===== config.mk =====
export PLATFORM = ihp-sg13g2
export DESIGN_NAME = alu_muldiv_sequencer
export DESIGN_NICKNAME = d
export VERILOG_FILES = /design/src/rtl/alu_muldiv_sequencer.sv
export SDC_FILE = /design/constraint.sdc
export NUM_CORES = 1
export LEC_CHECK = 0
export ABC_AREA = 1
export BUFFER_PORTS_ARGS = -buffer_cell sg13g2_buf_2
export CAP_MARGIN = 20
export CORE_UTILIZATION = 35
export DETAILED_ROUTE_END_ITERATION = 8
export GPL_TIMING_DRIVEN = 0
export PLACE_DENSITY = 0.64
export SLEW_MARGIN = 20
export SYNTH_ARGS = -nofsm -noshare
export SYNTH_HDL_FRONTEND = slang
export SYNTH_SLANG_ARGS = --single-unit

===== constraint.sdc =====
create_clock -name clock -period 1.3 [get_ports clock]
set_input_delay 0.13 -clock clock [delete_from_list [all_inputs] [get_ports clock]]
set_output_delay 0.13 -clock clock [all_outputs]
set_load 0.02 [all_outputs]

===== src/rtl/alu_muldiv_sequencer.sv =====
`default_nettype none
// +--------------------------------------------------------------------------+
// | alu_muldiv_sequencer: 64-step shift-add multiply / restoring divide      |
// | driving an external add/subtract ALU.                Revision: 1.0       |
// +--------------------------------------------------------------------------+
module alu_muldiv_sequencer #(
  parameter int N = 64
) (
  input  logic         clock,
  input  logic         reset,
  input  logic         start,
  input  logic         op,
  input  logic [N-1:0] opa,
  input  logic [N-1:0] opb,
  output logic [N-1:0] alu_a,
  output logic [N-1:0] alu_b,
  output logic [4:0]   alu_fs,
  input  logic [N-1:0] alu_f,
  input  logic [3:0]   alu_status,
  output logic         busy,
  output logic         done,
  output logic         dz,
  output logic [N-1:0] result_hi,
  output logic [N-1:0] result_lo
);

  localparam logic [5:0] CNT_LAST = 6'(N - 1);
  localparam logic [4:0] FS_ADD   = 5'b01000;
  localparam logic [4:0] FS_SUB   = 5'b01001;
  localparam logic       OP_MUL   = 1'b0;

  typedef enum logic [0:0] {
    IDLE = 1'b0,
    STEP = 1'b1
  } state_t;

  state_t       state, state_next;
  logic [N-1:0] hi, hi_next;
  logic [N-1:0] lo, lo_next;
  logic [N-1:0] m, m_next;
  logic         opreg, opreg_next;
  logic [5:0]   cnt, cnt_next;
  logic         done_r, done_next;
  logic         dz_r, dz_next;

  logic [N-1:0] rs;
  logic         carry;
  logic         take;
  logic         unused_flags;

  // Only the carry flag matters: it is the 65th sum bit for MUL and the
  // not-borrow indication for DIV.
  assign carry        = alu_status[2];
  assign unused_flags = ^{alu_status[3], alu_status[1:0]};
  assign rs           = {hi[N-2:0], lo[N-1]};
  assign take         = hi[N-1] | carry;

  always_ff @(posedge clock) begin
    if (reset) begin
      state  <= IDLE;
      hi     <= '0;
      lo     <= '0;
      m      <= '0;
      opreg  <= 1'b0;
      cnt    <= '0;
      done_r <= 1'b0;
      dz_r   <= 1'b0;
    end else begin
      state  <= state_next;
      hi     <= hi_next;
      lo     <= lo_next;
      m      <= m_next;
      opreg  <= opreg_next;
      cnt    <= cnt_next;
      done_r <= done_next;
      dz_r   <= dz_next;
    end
  end

  always_comb begin
    state_next = state;
    hi_next    = hi;
    lo_next    = lo;
    m_next     = m;
    opreg_next = opreg;
    cnt_next   = cnt;
    done_next  = 1'b0;
    dz_next    = dz_r;
    alu_a      = '0;
    alu_b      = '0;
    alu_fs     = 5'b00000;

    case (state)
      IDLE: begin
        if (start) begin
          opreg_next = op;
          hi_next    = '0;
          cnt_next   = CNT_LAST;
          dz_next    = 1'b0;
          if (op == OP_MUL) begin
            lo_next    = opb;
            m_next     = opa;
            state_next = STEP;
          end else if (opb != '0) begin
            lo_next    = opa;
            m_next     = opb;
            state_next = STEP;
          end else begin
            // Divide by zero completes without stepping: remainder is the
            // dividend, quotient saturates to all ones.
            hi_next   = opa;
            lo_next   = '1;
            dz_next   = 1'b1;
            done_next = 1'b1;
          end
        end
      end

      STEP: begin
        if (opreg == OP_MUL) begin
          alu_a   = hi;
          alu_b   = lo[0] ? m : '0;
          alu_fs  = FS_ADD;
          hi_next = {carry, alu_f[N-1:1]};
          lo_next = {alu_f[0], lo[N-1:1]};
        end else begin
          alu_a   = rs;
          alu_b   = m;
          alu_fs  = FS_SUB;
          hi_next = take ? alu_f : rs;
          lo_next = {lo[N-2:0], take};
        end
        cnt_next = cnt - 6'd1;
        if (cnt == 6'd0) begin
          state_next = IDLE;
          done_next  = 1'b1;
        end
      end

      default: state_next = IDLE;
    endcase
  end

  assign busy      = (state == STEP);
  assign done      = done_r;
  assign dz        = dz_r;
  assign result_hi = hi;
  assign result_lo = lo;

endmodule
`default_nettype wire

===== ihp-sg13g2_excerpts/config.mk =====
# From ihp-sg13g2/config.mk (excerpt)
# A value set with ?= is a default, which the design's own settings replace.
export DONT_USE_CELLS += \
sg13g2_lgcp_1 \
sg13g2_sighold \
sg13g2_slgcp_1 \
sg13g2_dfrbp_2
export MIN_ROUTING_LAYER    ?= Metal2
export MAX_ROUTING_LAYER    ?= Metal5

===== ihp-sg13g2_excerpts/tech.lef =====
# From ihp-sg13g2/lef/sg13g2_tech.lef (excerpt)
LAYER Metal2
  TYPE ROUTING ;
  DIRECTION VERTICAL ;
  PITCH 0.48 ;
  WIDTH 0.20 ;
END Metal2
LAYER Metal3
  TYPE ROUTING ;
  DIRECTION HORIZONTAL ;
  PITCH 0.42 ;
  WIDTH 0.20 ;
END Metal3
LAYER Metal4
  TYPE ROUTING ;
  DIRECTION VERTICAL ;
  PITCH 0.48 ;
  WIDTH 0.20 ;
END Metal4
LAYER Metal5
  TYPE ROUTING ;
  DIRECTION HORIZONTAL ;
  PITCH 0.42 ;
  WIDTH 0.20 ;
END Metal5
# From ihp-sg13g2/lef/sg13g2_stdcell.lef (excerpt)
SITE CoreSite
  CLASS CORE ;
  SIZE 0.48 BY 3.78 ;
END CoreSite

===== ihp-sg13g2_excerpts/setRC.tcl =====
# From ihp-sg13g2/setRC.tcl (excerpt)
# kohm/um and pF/um, for estimates until the routed wires are extracted.
set_layer_rc -layer Metal2 -resistance 2.53519E-03 -capacitance 1.69121E-04
set_layer_rc -layer Metal3 -resistance 1.54329E-03 -capacitance 1.82832E-04
set_layer_rc -layer Metal4 -resistance 6.31424E-04 -capacitance 1.66454E-04
set_layer_rc -layer Metal5 -resistance 6.84051E-04 -capacitance 8.57431E-05
set_wire_rc -signal -resistance 2.07259E-03 -capacitance 1.73072E-04
set_wire_rc -clock -resistance 2.48603E-03 -capacitance 1.44812E-04

===== ihp-sg13g2_excerpts/cells.lib =====
/* Excerpt of the cell library that the flow read, with its values unchanged. It holds, for a
   selection of cell families, the type with the most total area after synthesis of run 1. It also
   covers part of the worst setup path after synthesis of run 1. Some of that path's arcs have their
   delay table, in full. Other cells, attributes and tables are omitted. */
/* ihp-sg13g2/lib/sg13g2_stdcell_typ_1p20V_25C.lib */
library (sg13g2_stdcell_typ_1p20V_25C) {
  delay_model : table_lookup;
  capacitive_load_unit (1,pf);
  leakage_power_unit : "1pW";
  time_unit : "1ns";
  voltage_unit : "1V";
  nom_temperature : 25;
  nom_voltage : 1.2;
  operating_conditions (sg13g2_stdcell_typ_1p20V_25C) {
    process : 1;
    temperature : 25;
    voltage : 1.2;
  }
  lu_table_template (TIMING_DELAY_7x7ds1) {
    variable_1 : input_net_transition;
    variable_2 : total_output_net_capacitance;
  }
  cell (sg13g2_a21oi_1) {
    area : 9.072;
    cell_leakage_power : 114.477;
    pin (Y) {
      direction : "output";
      function : "!((A1*A2)+B1)";
    }
    pin (A1) {
      direction : "input";
      capacitance : 0.00301392;
      rise_capacitance : 0.00298592;
      fall_capacitance : 0.00304192;
    }
    pin (A2) {
      direction : "input";
      capacitance : 0.00304949;
      rise_capacitance : 0.00309582;
      fall_capacitance : 0.00300316;
    }
    pin (B1) {
      direction : "input";
      capacitance : 0.00287829;
      rise_capacitance : 0.0029488;
      fall_capacitance : 0.00280779;
    }
  }
  cell (sg13g2_buf_4) {
    area : 14.5152;
    pin (X) {
      direction : "output";
      function : "A";
      timing () {
        related_pin : "A";
        timing_sense : positive_unate;
        timing_type : combinational;
        cell_rise (TIMING_DELAY_7x7ds1) {
          index_1 ("0.0186, 0.0966, 0.174, 0.3294, 0.6408, 1.263, 2.5074");
          index_2 ("0.001, 0.0936, 0.156, 0.2592, 0.432, 0.72, 1.2");
          values ( \
            "0.0708627, 0.146472, 0.190494, 0.262318, 0.382614, 0.582578, 0.915767", \
            "0.112562, 0.189354, 0.233147, 0.305124, 0.425221, 0.625319, 0.958699", \
            "0.142069, 0.221334, 0.264958, 0.336668, 0.456993, 0.657009, 0.989728", \
            "0.186016, 0.270647, 0.313167, 0.384914, 0.504516, 0.704125, 1.03711", \
            "0.250398, 0.343617, 0.387176, 0.458528, 0.576566, 0.774763, 1.10751", \
            "0.343592, 0.452729, 0.497676, 0.567669, 0.685707, 0.882699, 1.21466", \
            "0.476174, 0.609273, 0.659483, 0.731131, 0.84833, 1.04444, 1.3752" \
          );
        }
      }
    }
    pin (A) {
      direction : "input";
      capacitance : 0.00370215;
      rise_capacitance : 0.0038592;
      fall_capacitance : 0.00354511;
    }
  }
  cell (sg13g2_dfrbpq_1) {
    area : 48.9888;
    cell_leakage_power : 510.516;
    pin (Q) {
      direction : "output";
      function : "IQ";
    }
    pin (CLK) {
      direction : "input";
      capacitance : 0.00276968;
      rise_capacitance : 0.00296935;
      fall_capacitance : 0.00253673;
    }
    pin (D) {
      direction : "input";
      capacitance : 0.00141962;
      rise_capacitance : 0.00140953;
      fall_capacitance : 0.00142972;
    }
    pin (RESET_B) {
      direction : "input";
      capacitance : 0.00508666;
      rise_capacitance : 0.00509659;
      fall_capacitance : 0.00507838;
    }
    ff (IQ,IQN) {
      clear : "RESET_B'";
      clocked_on : "CLK";
      next_state : "D";
    }
  }
  cell (sg13g2_inv_1) {
    area : 5.4432;
    pin (Y) {
      direction : "output";
      function : "!(A)";
      timing () {
        related_pin : "A";
        timing_sense : negative_unate;
        timing_type : combinational;
        cell_fall (TIMING_DELAY_7x7ds1) {
          index_1 ("0.0186, 0.0966, 0.174, 0.3294, 0.6408, 1.263, 2.5074");
          index_2 ("0.001, 0.0234, 0.039, 0.0648, 0.108, 0.18, 0.3");
          values ( \
            "0.0198838, 0.0721482, 0.106608, 0.163526, 0.258838, 0.417664, 0.68239", \
            "0.0396842, 0.11785, 0.155482, 0.21366, 0.309006, 0.467732, 0.732414", \
            "0.0504068, 0.151895, 0.196172, 0.259858, 0.357974, 0.517016, 0.781368", \
            "0.0639681, 0.20284, 0.259958, 0.33725, 0.447722, 0.613551, 0.87889", \
            "0.0825663, 0.278092, 0.355484, 0.457674, 0.59548, 0.788178, 1.07181", \
            "0.10692, 0.382434, 0.493138, 0.633677, 0.820791, 1.06594, 1.40599", \
            "0.138582, 0.518518, 0.678865, 0.883179, 1.1421, 1.4823, 1.92415" \
          );
        }
      }
    }
    pin (A) {
      direction : "input";
      capacitance : 0.00286745;
      rise_capacitance : 0.0029192;
      fall_capacitance : 0.00281571;
    }
  }
  cell (sg13g2_nand2_1) {
    area : 7.2576;
    cell_leakage_power : 81.2456;
    pin (Y) {
      direction : "output";
      function : "!(A*B)";
    }
    pin (A) {
      direction : "input";
      capacitance : 0.00288593;
      rise_capacitance : 0.00292764;
      fall_capacitance : 0.00284422;
    }
    pin (B) {
      direction : "input";
      capacitance : 0.00297812;
      rise_capacitance : 0.00309603;
      fall_capacitance : 0.0028602;
    }
  }
  cell (sg13g2_o21ai_1) {
    area : 9.072;
    cell_leakage_power : 126.64;
    pin (Y) {
      direction : "output";
      function : "!((A1+A2)*B1)";
    }
    pin (A1) {
      direction : "input";
      capacitance : 0.00337155;
      rise_capacitance : 0.00346418;
      fall_capacitance : 0.00327892;
    }
    pin (A2) {
      direction : "input";
      capacitance : 0.0033406;
      rise_capacitance : 0.00352754;
      fall_capacitance : 0.00315366;
    }
    pin (B1) {
      direction : "input";
      capacitance : 0.00320963;
      rise_capacitance : 0.00329962;
      fall_capacitance : 0.00311964;
    }
  }
}

Cells and area after synthesis of run 1, for the excerpt's cell types.
Cells by type: dfrbpq_1 (number 202, area 9895.7 um^2); nand2_1 (number 422, area 3062.7 um^2); a21oi_1 (number 266, area 2413.2 um^2); o21ai_1 (number 225, area 2041.2 um^2); inv_1 (number 199, area 1083.2 um^2); buf_4 (number 20, area 290.3 um^2); types not in the excerpt (23) (number 947, area 8974.7 um^2); total (number 2281, area 27761.0 um^2).

Slew, load and delay along the worst setup path after synthesis of run 1. Ideal clock, no wire load.

Path kind: register to output. Clock arrival at the launching flip-flop: 0.0000 ns.

Arcs: dfrbpq_1 (pins CLK to Q, edges rise to rise, slew at the input 0.0000 ns, load 0.0310 pF, arc delay 0.2336 ns); buf_8 (pins A to X, edges rise to rise, slew at the input 0.1336 ns, load 0.0224 pF, arc delay 0.1140 ns); inv_1 (pins A to Y, edges rise to fall, slew at the input 0.0300 ns, load 0.0036 pF, arc delay 0.0292 ns); buf_4 (pins A to X, edges fall to fall, slew at the input 0.0199 ns, load 0.0251 pF, arc delay 0.0798 ns); nor2_1 (pins B to Y, edges fall to rise, slew at the input 0.0340 ns, load 0.0039 pF, arc delay 0.0572 ns); buf_4 (pins A to X, edges rise to rise, slew at the input 0.0532 ns, load 0.0194 pF, arc delay 0.1045 ns); buf_8 (pins A to X, edges rise to rise, slew at the input 0.0379 ns, load 0.0462 pF, arc delay 0.0830 ns); inv_1 (pins A to Y, edges rise to fall, slew at the input 0.0370 ns, load 0.0093 pF, arc delay 0.0461 ns); buf_4 (pins A to X, edges fall to fall, slew at the input 0.0377 ns, load 0.0323 pF, arc delay 0.0934 ns); buf_4 (pins A to X, edges fall to fall, slew at the input 0.0397 ns, load 0.0315 pF, arc delay 0.0938 ns); o21ai_1 (pins A2 to Y, edges fall to rise, slew at the input 0.0392 ns, load 0.0200 pF, arc delay 0.2016 ns).

Data arrival time: 1.1360 ns. Data required time: 1.1700 ns. Path slack: 0.0340 ns.

==> results of run 1 <==
[repair_timing]
action / in CTS / in global routing
endpoints found under the setup margin: 327 / 322
pin swaps: 16 / 62
setup buffers: 35 / 13
resized for setup: 314 / 264
endpoints found under the hold margin: 0 / 0
[final timing paths]
path / endpoint / slack [ns] / cells after the start
hold reg to reg: m[36]$_SDFFE_PP0P_ / 0.30 / 2
hold / removal: opreg$_SDFFE_PP0P_ / 0.08 / 3
setup / recovery: alu_a[5] / -0.27 / 9
setup reg to reg: result_lo[24]$_SDFFE_PP0P_ / -0.16 / 13
[logic make-up after synthesis]
family	share of synthesized area [%]
flip-flops	35.6
AO/OA/AOI/OAI	22.9
buffers and inverters	12.1
AND/OR/NAND/NOR	29.3
other	0.0523
[cell usage after synthesis]
master / instances / area share (%)
nand2_1: 422 / 11
a21oi_1: 266 / 8.7
nor2_1: 266 / 7.0
o21ai_1: 225 / 7.4
dfrbpq_1: 202 / 36
inv_1: 199 / 3.9
nand3_1: 186 / 6.1
buf_1: 120 / 3.1
a22oi_1: 77 / 3.0
nor2b_1: 66 / 2.2
a221oi_1: 62 / 3.2
buf_2: 47 / 1.5
nor2_2: 46 / 1.8
nor3_1: 22 / 0.72
buf_4: 20 / 1.0
buf_8: 19 / 1.6
a21o_1: 13 / 0.59
buf_16: 5 / 0.82
inv_2: 3 / 0.078
nand2b_1: 3 / 0.098
nand2_2: 2 / 0.078
nand3b_1: 2 / 0.092
nand4_1: 2 / 0.078
nor2b_2: 1 / 0.046
nor3_2: 1 / 0.059
or2_1: 1 / 0.033
or4_1: 1 / 0.052
tiehi: 1 / 0.026
tielo: 1 / 0.026
[metal layers]
layer	share of wire (%)	track usage [%]	vias to the layer above
Metal4	10	1.97	88
Metal2	45	34.6	9338
Metal5	0.82	0.267	-
Metal3	44	23.4	1332
Metal1	-	-	9430
[critical path, delay by kind of cell (launching register included)]
kind / cells / cell delay (ns)
AOI/OAI and AO/OA: 1 / 0.07
and+or+nand+nor: 1 / 0.08
buffers and inverters: 7 / 0.85
DFF: 1 / 0.19
[flip-flops by register name, indices dropped and copies added, names as in the netlist]
| signal | flops |
|---|---|
| m | 64 |
| done | 1 |
| opreg | 1 |
| dz | 1 |
| result_lo | 64 |
| busy | 1 |
| cnt | 6 |
| result_hi | 64 |
[final cells by class]
cell class / count / area, µm² / share of cell area, %
multi-input cells: 1664 / 15000 / 37.2
flip-flops and latches: 202 / 9900 / 24.6
repair buffers: 700 / 8210 / 20.4
plain buffers: 208 / 3040 / 7.53
clock buffers: 34 / 1540 / 3.83
tie cells: 205 / 1490 / 3.69
inverters: 202 / 1140 / 2.83
[power groups by stage]
stage               registers (mW)  clock network (mW)  logic, mW
floorplan                     9.45                   0       1.97
global placement              9.38                   0       3.54
detailed placement            9.39                   0       3.80
CTS                           9.33                5.89       4.39
global route                  9.38                6.14       5.16
finish                        9.34                5.91       4.84
[stage by stage]
stage          setup slack [ns]  hold slack [ns]
5_1_grt                  -0.350           0.0643
3_5_place_dp              -1.24            0.294
4_1_cts                  -0.347           0.0504
3_3_place_gp             -0.343            0.291
2_1_floorplan            0.0340            0.277
6_report                 -0.271           0.0801
[layout by cell type (no fill, tap or decap), types with 53 or more instances in the layout]
| master | count |
|---|---|
| a22oi_1 | 77 |
| dfrbpq_1 | 200 |
| buf_1 | 195 |
| buf_8 | 120 |
| nor2b_2 | 53 |
| inv_1 | 194 |
| nand3_1 | 186 |
| tiehi | 202 |
| nor2_2 | 63 |
| o21ai_1 | 225 |
| buf_2 | 500 |
| a221oi_1 | 62 |
| a21oi_1 | 235 |
| buf_4 | 57 |
| nand2_1 | 412 |
| nor2_1 | 249 |
| buf_16 | 70 |
==> run_results.csv, run 1 <==
group,metric,value,unit
routing,drt_iter0_drc,2103,
synth,ys_seq_area_share,35.6,%
setup_path,cp_data_arrival_time,1.44,ns
timing,maxSlewViolCount,0,
pwr,power,20.1,mW
timing,fin_crit_sh,121,%
placed_design,place.gp.congestion,0.596,
synth,ys_ff_latch,202,
routing,wirelength,119000,µm
setup_path,crit_path_start_kind,"flip-flop",
routing,dr_wl_metal3,52200,µm
floorplan,start_util,35.3,%
global_routing,overflow,0,
cells_and_area,antenna_cells,0,
placed_design,postPlaceCellArea,0.0348,mm²
global_routing,grt_first_pass_wirelength,161000,µm
timing,rsz0062_at_grt,"yes",
routing,via_per_inst,6.28,
min_path,min_from,"op",
cts,h-tree-depth,2,
setup_path,critical_path.slowest_cell,"dfrbpq_1",
routing,vias,20188,
setup_path,path_cells,"buf_8, buf_2, buf_8, buf_4, buf_1, buf_8, nand3_1, o21ai_1, buf_2",
cells_and_area,fillers,4767,
cts,cts.sinks,202,
floorplan,tapCellCount,0,
floorplan,die_w,317,µm
pwr,p_per_area,498,mW/mm²
global_routing,grt_max_degree,11,
floorplan,core,0.0787,mm²
pwr,p_seq_share,46.5,%
job,cap_violations,0,
floorplan,die-height,317,µm
cts,cts_tree,"built",
cts,clk_latency,0.26,ns
routing,drc,0,
status,violations,"negative setup slack",
cells_and_area,fin_cells,3215,
timing,setup_ws,-0.271,ns
timing,hold_violations,0,
floorplan,fp-row-count,74,
cts,cts-hold-fix-buffers,0,
global_routing,grt_pass1_vias,19246,
setup_path,cpPeakStageDelay,0.19,ns
timing,maxSlewHeadroom,90.0,%
pwr,switching_power,5.12,mW
synth,ys_types,29,
synth,synth_cells,2281,
cells_and_area,synthToLayoutAreaGrowth,45.2,%
cts,cts-root-buf,"buf_16",
routing,dr_wl_metal4,12100,µm
routing,drt-pass1-iter-count,6,
pwr,p_sw_share,25.5,%
setup_path,crit_path_max_fanout,8,
min_path,hold_path.class,"in -> reg",
routing,metal2Wirelength,53700,µm
cells_and_area,finalInstanceArea,0.0403,mm²
setup_path,worstSetupStartpoint,"opreg$_SDFFE_PP0P_",
setup_path,endpoint_kind,"output pin",
timing,setup_violations,270,
placed_design,io_buffer_count,455,
cts,clk_path_buf_depth,3,
setup_path,worstPathRequired,1.17,ns
synth,yosysWarnings,1,
routing,detail_route.wl_per_cell,37.0,µm
setup_path,crit_type,"reg -> out",
placed_design,placed_cells,3134,
global_routing,grt_usage,14.8,%
timing,fmax,0.637,GHz
timing,drv_fanout,0,
setup_path,cpMostUsedCell,"buf_8",
synth,syn_avg_cell_area,12.2,µm²
cells_and_area,nNetsFinal,3414,
routing,final_antenna_net_count,0,
pwr,internal-power,15.0,mW
synth,synth_area,0.0278,mm²
cells_and_area,fin_util,51.2,%
global_routing,grt_antenna_before_repair,0,
timing,finalCriticalPeriod,1.57,ns
timing,fin_skew,0.00936,ns
timing,final.setup.tns,-32.80,ns
cts,clk_pin_slew,0.03,ns
setup_path,r2r-start,"busy$_SDFF_PP0_",
status,status,"finished with violations",
floorplan,die_area,0.100,mm²
pwr,leakage,2660,nW
pwr,ir_drop,17.3,mV
timing,worst_pin_slew,0.251,ns
cts,numCtsBuffers,31,
pwr,clockPowerShare,29.4,%
floorplan,io_pins,464,
placed_design,dpl.hpwl,100000,µm
cells_and_area,drive_gt1_share,28.8,%
pwr,comb_power_share,24.1,%
No activity file was read; power rests on OpenSTA's default activity.
==> run 2, diff against run 1 <==
Settings changed: PLACE_DENSITY 0.64 to not set.
==> run 2 against run 1 <==
Design area grew 2.0%. Critical endpoint is now alu_a[18]. Critical path depth is the same. The run still ends with negative setup slack unresolved. Final cell count is 0.44% higher. Largest power group unchanged. Wire length rose by 1.3%.
==> run_results.csv, run 2 (same netlist as run 1, synthesis figures left out) <==
group,metric,value,unit
timing,rsz0062_at_grt,"yes",
setup_path,cp_top_family,"buffers and inverters",
setup_path,critical_path.slowest_cell,"nand3_1",
global_routing,grt_usage,14.8,%
min_path,min_from,"op",
timing,final.setup.tns,-39.13,ns
min_path,hold_path.class,"in -> reg",
routing,via_per_inst,6.26,
floorplan,die_area,0.100,mm²
cells_and_area,layout_common_cells,"508 x buf_2, 405 x nand2_1, 257 x nor2_1",
timing,finalCriticalPeriod,1.56,ns
routing,drt_iter0_drc,2185,
timing,fin_crit_sh,120,%
min_path,hold_end,"opreg$_SDFFE_PP0P_",
global_routing,grt_max_degree,11,
setup_path,cp_data_arrival_time,1.43,ns
cts,h-tree-depth,2,
setup_path,r2r_slack,-0.25,ns
pwr,power,20.3,mW
timing,setup_violations,298,
setup_path,path_cells,"buf_8, buf_2, buf_8, buf_4, buf_8, buf_8, nand3_1, o21ai_1, buf_2",
setup_path,crit_type,"reg -> out",
min_path,holdPathStages,3,
cells_and_area,nNetsFinal,3428,
global_routing,overflow,0,
pwr,p_per_area,494,mW/mm²
cts,cts_tree,"built",
timing,fmax,0.641,GHz
cts,clk_latency,0.26,ns
floorplan,die-height,317,µm
cells_and_area,synthToLayoutAreaGrowth,48.2,%
cts,clk_pin_slew,0.03,ns
timing,worst_pin_slew,0.269,ns
timing,hold_violations,0,
global_routing,grt_antenna_before_repair,0,
timing,fin_skew,0.00634,ns
routing,final_antenna_net_count,0,
routing,wirelength,121000,µm
status,status,"finished with violations",
status,violations,"negative setup slack",
cts,numCtsBuffers,31,
setup_path,rr_worst_depth,15,
setup_path,r2r-end,"result_hi[17]$_SDFFE_PP0P_",
cells_and_area,drive_gt1_share,29.1,%
setup_path,endpoint_kind,"output pin",
floorplan,die_w,317,µm
routing,drt-pass1-iter-count,5,
floorplan,tapCellCount,0,
global_routing,grt_pass1_vias,19101,
setup_path,cpMostUsedCell,"buf_8",
routing,vias,20212,
setup_path,critPathBufInv,7,
cts,cts-root-buf,"buf_16",
floorplan,start_util,35.3,%
global_routing,grt_first_pass_wirelength,162000,µm
placed_design,io_buffer_count,455,
setup_path,crit_path_start_kind,"flip-flop",
cells_and_area,antenna_cells,0,
routing,drc,0,
floorplan,fp-row-count,74,
placed_design,dpl.hpwl,100000,µm
timing,setup_ws,-0.260,ns
placed_design,place.gp.congestion,0.588,
timing,maxSlewHeadroom,89.3,%
setup_path,r2r-start,"busy$_SDFF_PP0_",
job,cap_violations,0,
pwr,leakage,2650,nW
floorplan,io_pins,464,
routing,detail_route.wl_per_cell,37.3,µm
setup_path,crit_path_max_fanout,8,
setup_path,cpPeakStageDelay,0.19,ns
timing,drv_fanout,0,
floorplan,core,0.0787,mm²
cts,cts.sinks,202,
pwr,ir_drop,10.1,mV
setup_path,worstPathRequired,1.17,ns
cells_and_area,layout_commonest_cell,"buf_2",
cts,cts-hold-fix-buffers,0,
timing,maxSlewViolCount,0,
cts,clk_path_buf_depth,3,
run 2: changes by cell type in the layout (fill, tap and decap cells not counted), moves of 6 or more:
cell / delta
nand2_2: +7
buf_4: -7
nor2_2: -8
nor2b_1: +6
nor2b_2: -6
nand2_1: -7
nor2_1: +8
buf_16: +21
buf_2: +8
run 2: what timing repair did:
action,CTS,global route
pin swaps,77,72
setup buffers,42,23
endpoints found under the setup margin,328,325
resized for setup,350,285
cloned,0,0
run 2: area by class of cell:
type                       count  area, µm²
buffer                       206       3300
timing repair buffer         716       8760
fill                        4647      37500
clock buffer                  34       1540
inverter                     202       1150
sequential                   202       9900
multi-input combinational   1664      15000
tie                          205       1490
run 2: worst max path at each step:
stage                           end  cells after the start  slack [ns]                from
after floorplan           alu_a[28]                     10        0.03     busy$_SDFF_PP0_
after global placement    alu_a[18]                      7       -0.39     busy$_SDFF_PP0_
after detailed placement  alu_a[35]                     14       -1.21     busy$_SDFF_PP0_
after CTS                 alu_a[52]                     14       -0.35     busy$_SDFF_PP0_
after global routing      alu_a[52]                     12       -0.32     busy$_SDFF_PP0_
final                     alu_a[18]                      9       -0.26  opreg$_SDFFE_PP0P_
run 2: tightest hold or removal path: stages:
cell     delay, ns
buf_8         0.07
inv_2         0.04
a21oi_1       0.06
run 2: metal layers:
| metal | vias up | track usage, % | wire [µm] |
|---|---|---|---|
| Metal3 | 1321 | 24.0 | 53700 |
| Metal4 | 127 | 1.98 | 11800 |
| Metal1 | 9454 | - | - |
| Metal5 | - | 0.526 | 1640 |
| Metal2 | 9310 | 33.9 | 53500 |
run 2: metrics by stage:
step / cells / utilization (%) / area, µm² / hold WS, ns / worst slack, ns
global placement: 2939 / 42.4 / 33400 / 0.289 / -0.395
floorplan: 2484 / - / 29200 / 0.277 / 0.0340
finish: 3229 / 52.3 / 41100 / 0.0862 / -0.260
detailed placement: 3138 / 44.2 / 34800 / 0.292 / -1.21
CTS: 3212 / 49.9 / 39300 / 0.0646 / -0.346
global route: 3229 / 52.3 / 41100 / 0.0776 / -0.324
run 2: power by group:
part | total (mW) | switching (mW) | internal, mW
clock | 5.88 | 2.08 | 3.80
sequential | 9.34 | 0.293 | 9.04
combinational | 5.09 | 2.79 | 2.30
==> run 3, diff against run 2 <==
Settings changed: SETUP_SLACK_MARGIN set to 0.5.
Clock period 1.3 ns to 1.8 ns, I/O delays scaled along.
==> run 3 against run 2 <==
The flow now finishes without violations. Sequential cell count unchanged. Sequential power decreased by 28%. Critical path depth increased by 2. Clock skew decreased by 0.0014 ns. Global-route usage decreased by 0.084 points. Via count increased by 0.40%. Register-to-register slack improved by 0.51 ns. Wire length decreased by 1.4%. Worst hold slack improved by 0.043 ns. Utilization decreased by 1.4 points. Largest cell class unchanged.
==> run_results.csv, run 3 (same netlist as run 1, synthesis figures left out) <==
group,metric,value,unit
timing,finalCriticalPeriod,1.77,ns
floorplan,start_util,35.3,%
cts,cts-root-buf,"buf_16",
timing,maxSlewHeadroom,85.1,%
cells_and_area,multi_input_area,0.0148,mm²
floorplan,fp-row-count,74,
min_path,hold_path.class,"in -> reg",
cells_and_area,layout_commonest_cell,"buf_2",
setup_path,endpoint_kind,"output pin",
timing,fin_crit_sh,98.1,%
job,cap_violations,0,
pwr,ir_drop,9.07,mV
setup_path,crit_path_max_fanout,8,
pwr,clockPowerShare,29.3,%
floorplan,io_pins,464,
setup_path,worstPathRequired,1.62,ns
cells_and_area,antenna_cells,0,
cts,cts.sinks,202,
min_path,holdPathStages,3,
pwr,switching_power,3.65,mW
setup_path,cp_data_arrival_time,1.59,ns
pwr,leakage,2690,nW
cts,h-tree-depth,2,
floorplan,die_area,0.100,mm²
cts,clk_latency,0.26,ns
timing,worst_pin_slew,0.375,ns
cts,numCtsBuffers,31,
global_routing,overflow,0,
pwr,p_per_area,360,mW/mm²
floorplan,die-height,317,µm
cts,cts-hold-fix-buffers,0,
cts,clk_path_buf_depth,3,
timing,setup_violations,0,
routing,drt_iter0_drc,2142,
cells_and_area,layout_common_cells,"503 x buf_2, 415 x nand2_1, 251 x nor2_1",
placed_design,place.gp.congestion,0.592,
cts,clk_pin_slew,0.03,ns
cells_and_area,fillers,4760,
timing,rsz0062_at_grt,"yes",
routing,via_per_inst,6.31,
floorplan,tapCellCount,0,
routing,wirelength,119000,µm
global_routing,grt_pass1_vias,18986,
timing,drv_fanout,0,
cells_and_area,synthToLayoutAreaGrowth,44.2,%
setup_path,critical_path.slowest_cell,"dfrbpq_2",
placed_design,dpl.hpwl,100000,µm
pwr,comb_power_share,23.9,%
cells_and_area,fin_util,50.9,%
timing,maxSlewViolCount,0,
global_routing,grt_antenna_before_repair,0,
setup_path,crit_type,"reg -> out",
global_routing,grt_max_degree,11,
routing,drc,0,
global_routing,grt_first_pass_wirelength,160000,µm
routing,vias,20293,
pwr,p_sw_share,25.3,%
pwr,internal-power,10.8,mW
cells_and_area,fin_cells,3215,
cells_and_area,final-seq-area,0.00990,mm²
pwr,p_seq_share,46.8,%
cts,cts_tree,"built",
setup_path,cpMostUsedCell,"buf_8",
timing,hold_violations,0,
setup_path,cpPeakStageDelay,0.19,ns
routing,drt-pass1-iter-count,5,
routing,final_antenna_net_count,0,
floorplan,core,0.0787,mm²
floorplan,die_w,317,µm
setup_path,rr_worst_depth,16,
cells_and_area,drive_gt1_share,26.8,%
timing,fin_skew,0.00490,ns
global_routing,grt_usage,14.8,%
routing,detail_route.wl_per_cell,37.0,µm
placed_design,placed_cells,3136,
status,status,"finished, final reports clean",
setup_path,path_cells,"buf_8, buf_2, buf_8, buf_8, buf_4, buf_8, buf_1, buf_4, nand3_1, o21ai_1, buf_2",
cells_and_area,nNetsFinal,3414,
placed_design,io_buffer_count,455,
timing,final.setup.tns,0,ns
setup_path,crit_path_start_kind,"flip-flop",
timing,fmax,0.567,GHz
==> run 3: cell count changes in the layout (fill, tap and decap cells not counted), sizes merged <==
cell,previous run,this run
buf,956,942
==> run 3: area by class of cell <==
cell class                      instances  area share [%]
Multi-Input combinational cell       1664            37.0
Sequential cell                       202            24.7
Timing Repair Buffer                  697            20.6
Buffer                                211            7.34
Clock buffer                           34            3.85
Tie cell                              205            3.72
Inverter                              202            2.82
==> run 3: through the flow <==
step | instance area, µm² | hold WS [ns] | setup slack, ns | total power, mW
global route | 40000 | 0.124 | -0.0434 | 14.8
floorplan | 29200 | 0.277 | 0.529 | 8.25
detailed placement | 34800 | 0.296 | -0.702 | 9.53
global placement | 33400 | 0.291 | 0.106 | 9.33
finish | 40000 | 0.129 | 0.0348 | 14.4
CTS | 38700 | 0.108 | 0.0197 | 14.1
==> run 3: power by group through the flow <==
| stage | clock, mW | combinational [mW] | sequential, mW |
|---|---|---|---|
| finish | 4.23 | 3.45 | 6.75 |
| global route | 4.39 | 3.68 | 6.77 |
| CTS | 4.22 | 3.18 | 6.74 |
| detailed placement | 0 | 2.74 | 6.79 |
| global placement | 0 | 2.56 | 6.77 |
| floorplan | 0 | 1.43 | 6.83 |
==> run 3: path summary, 6_finish.rpt <==
path / from / endpoint / slack [ns]
worst max-delay path: busy$_SDFF_PP0_ / alu_a[49] / 0.03
worst min-delay path: op / opreg$_SDFFE_PP0P_ / 0.13
worst max register to register: busy$_SDFF_PP0_ / result_hi[5]$_SDFFE_PP0P_ / 0.26
worst min register to register: m[18]$_SDFFE_PP0P_ / m[18]$_SDFFE_PP0P_ / 0.31
==> run 3: what timing repair did <==
action	in CTS	in global routing
pin swaps	33	54
gates resized for setup	282	192
setup buffers	38	4
endpoints found under the setup margin	328	328
==> run 3: layer usage <==
metal / share of wire, % / vias up / wire, µm / GRT usage (%)
Metal5: 0.88 / - / 1040 / 0.391
Metal4: 11 / 53 / 12900 / 2.35
Metal3: 44 / 1420 / 52400 / 23.2
Metal2: 44 / 9389 / 52600 / 34.2
Metal1: - / 9431 / - / -
==> run 3: critical path: cells and delay by family (launching register included) <==
kind | cells | cell delay, ns
compound gates | 1 | 0.10
buf+inv | 9 | 0.91
flops | 1 | 0.19
simple gates | 1 | 0.12
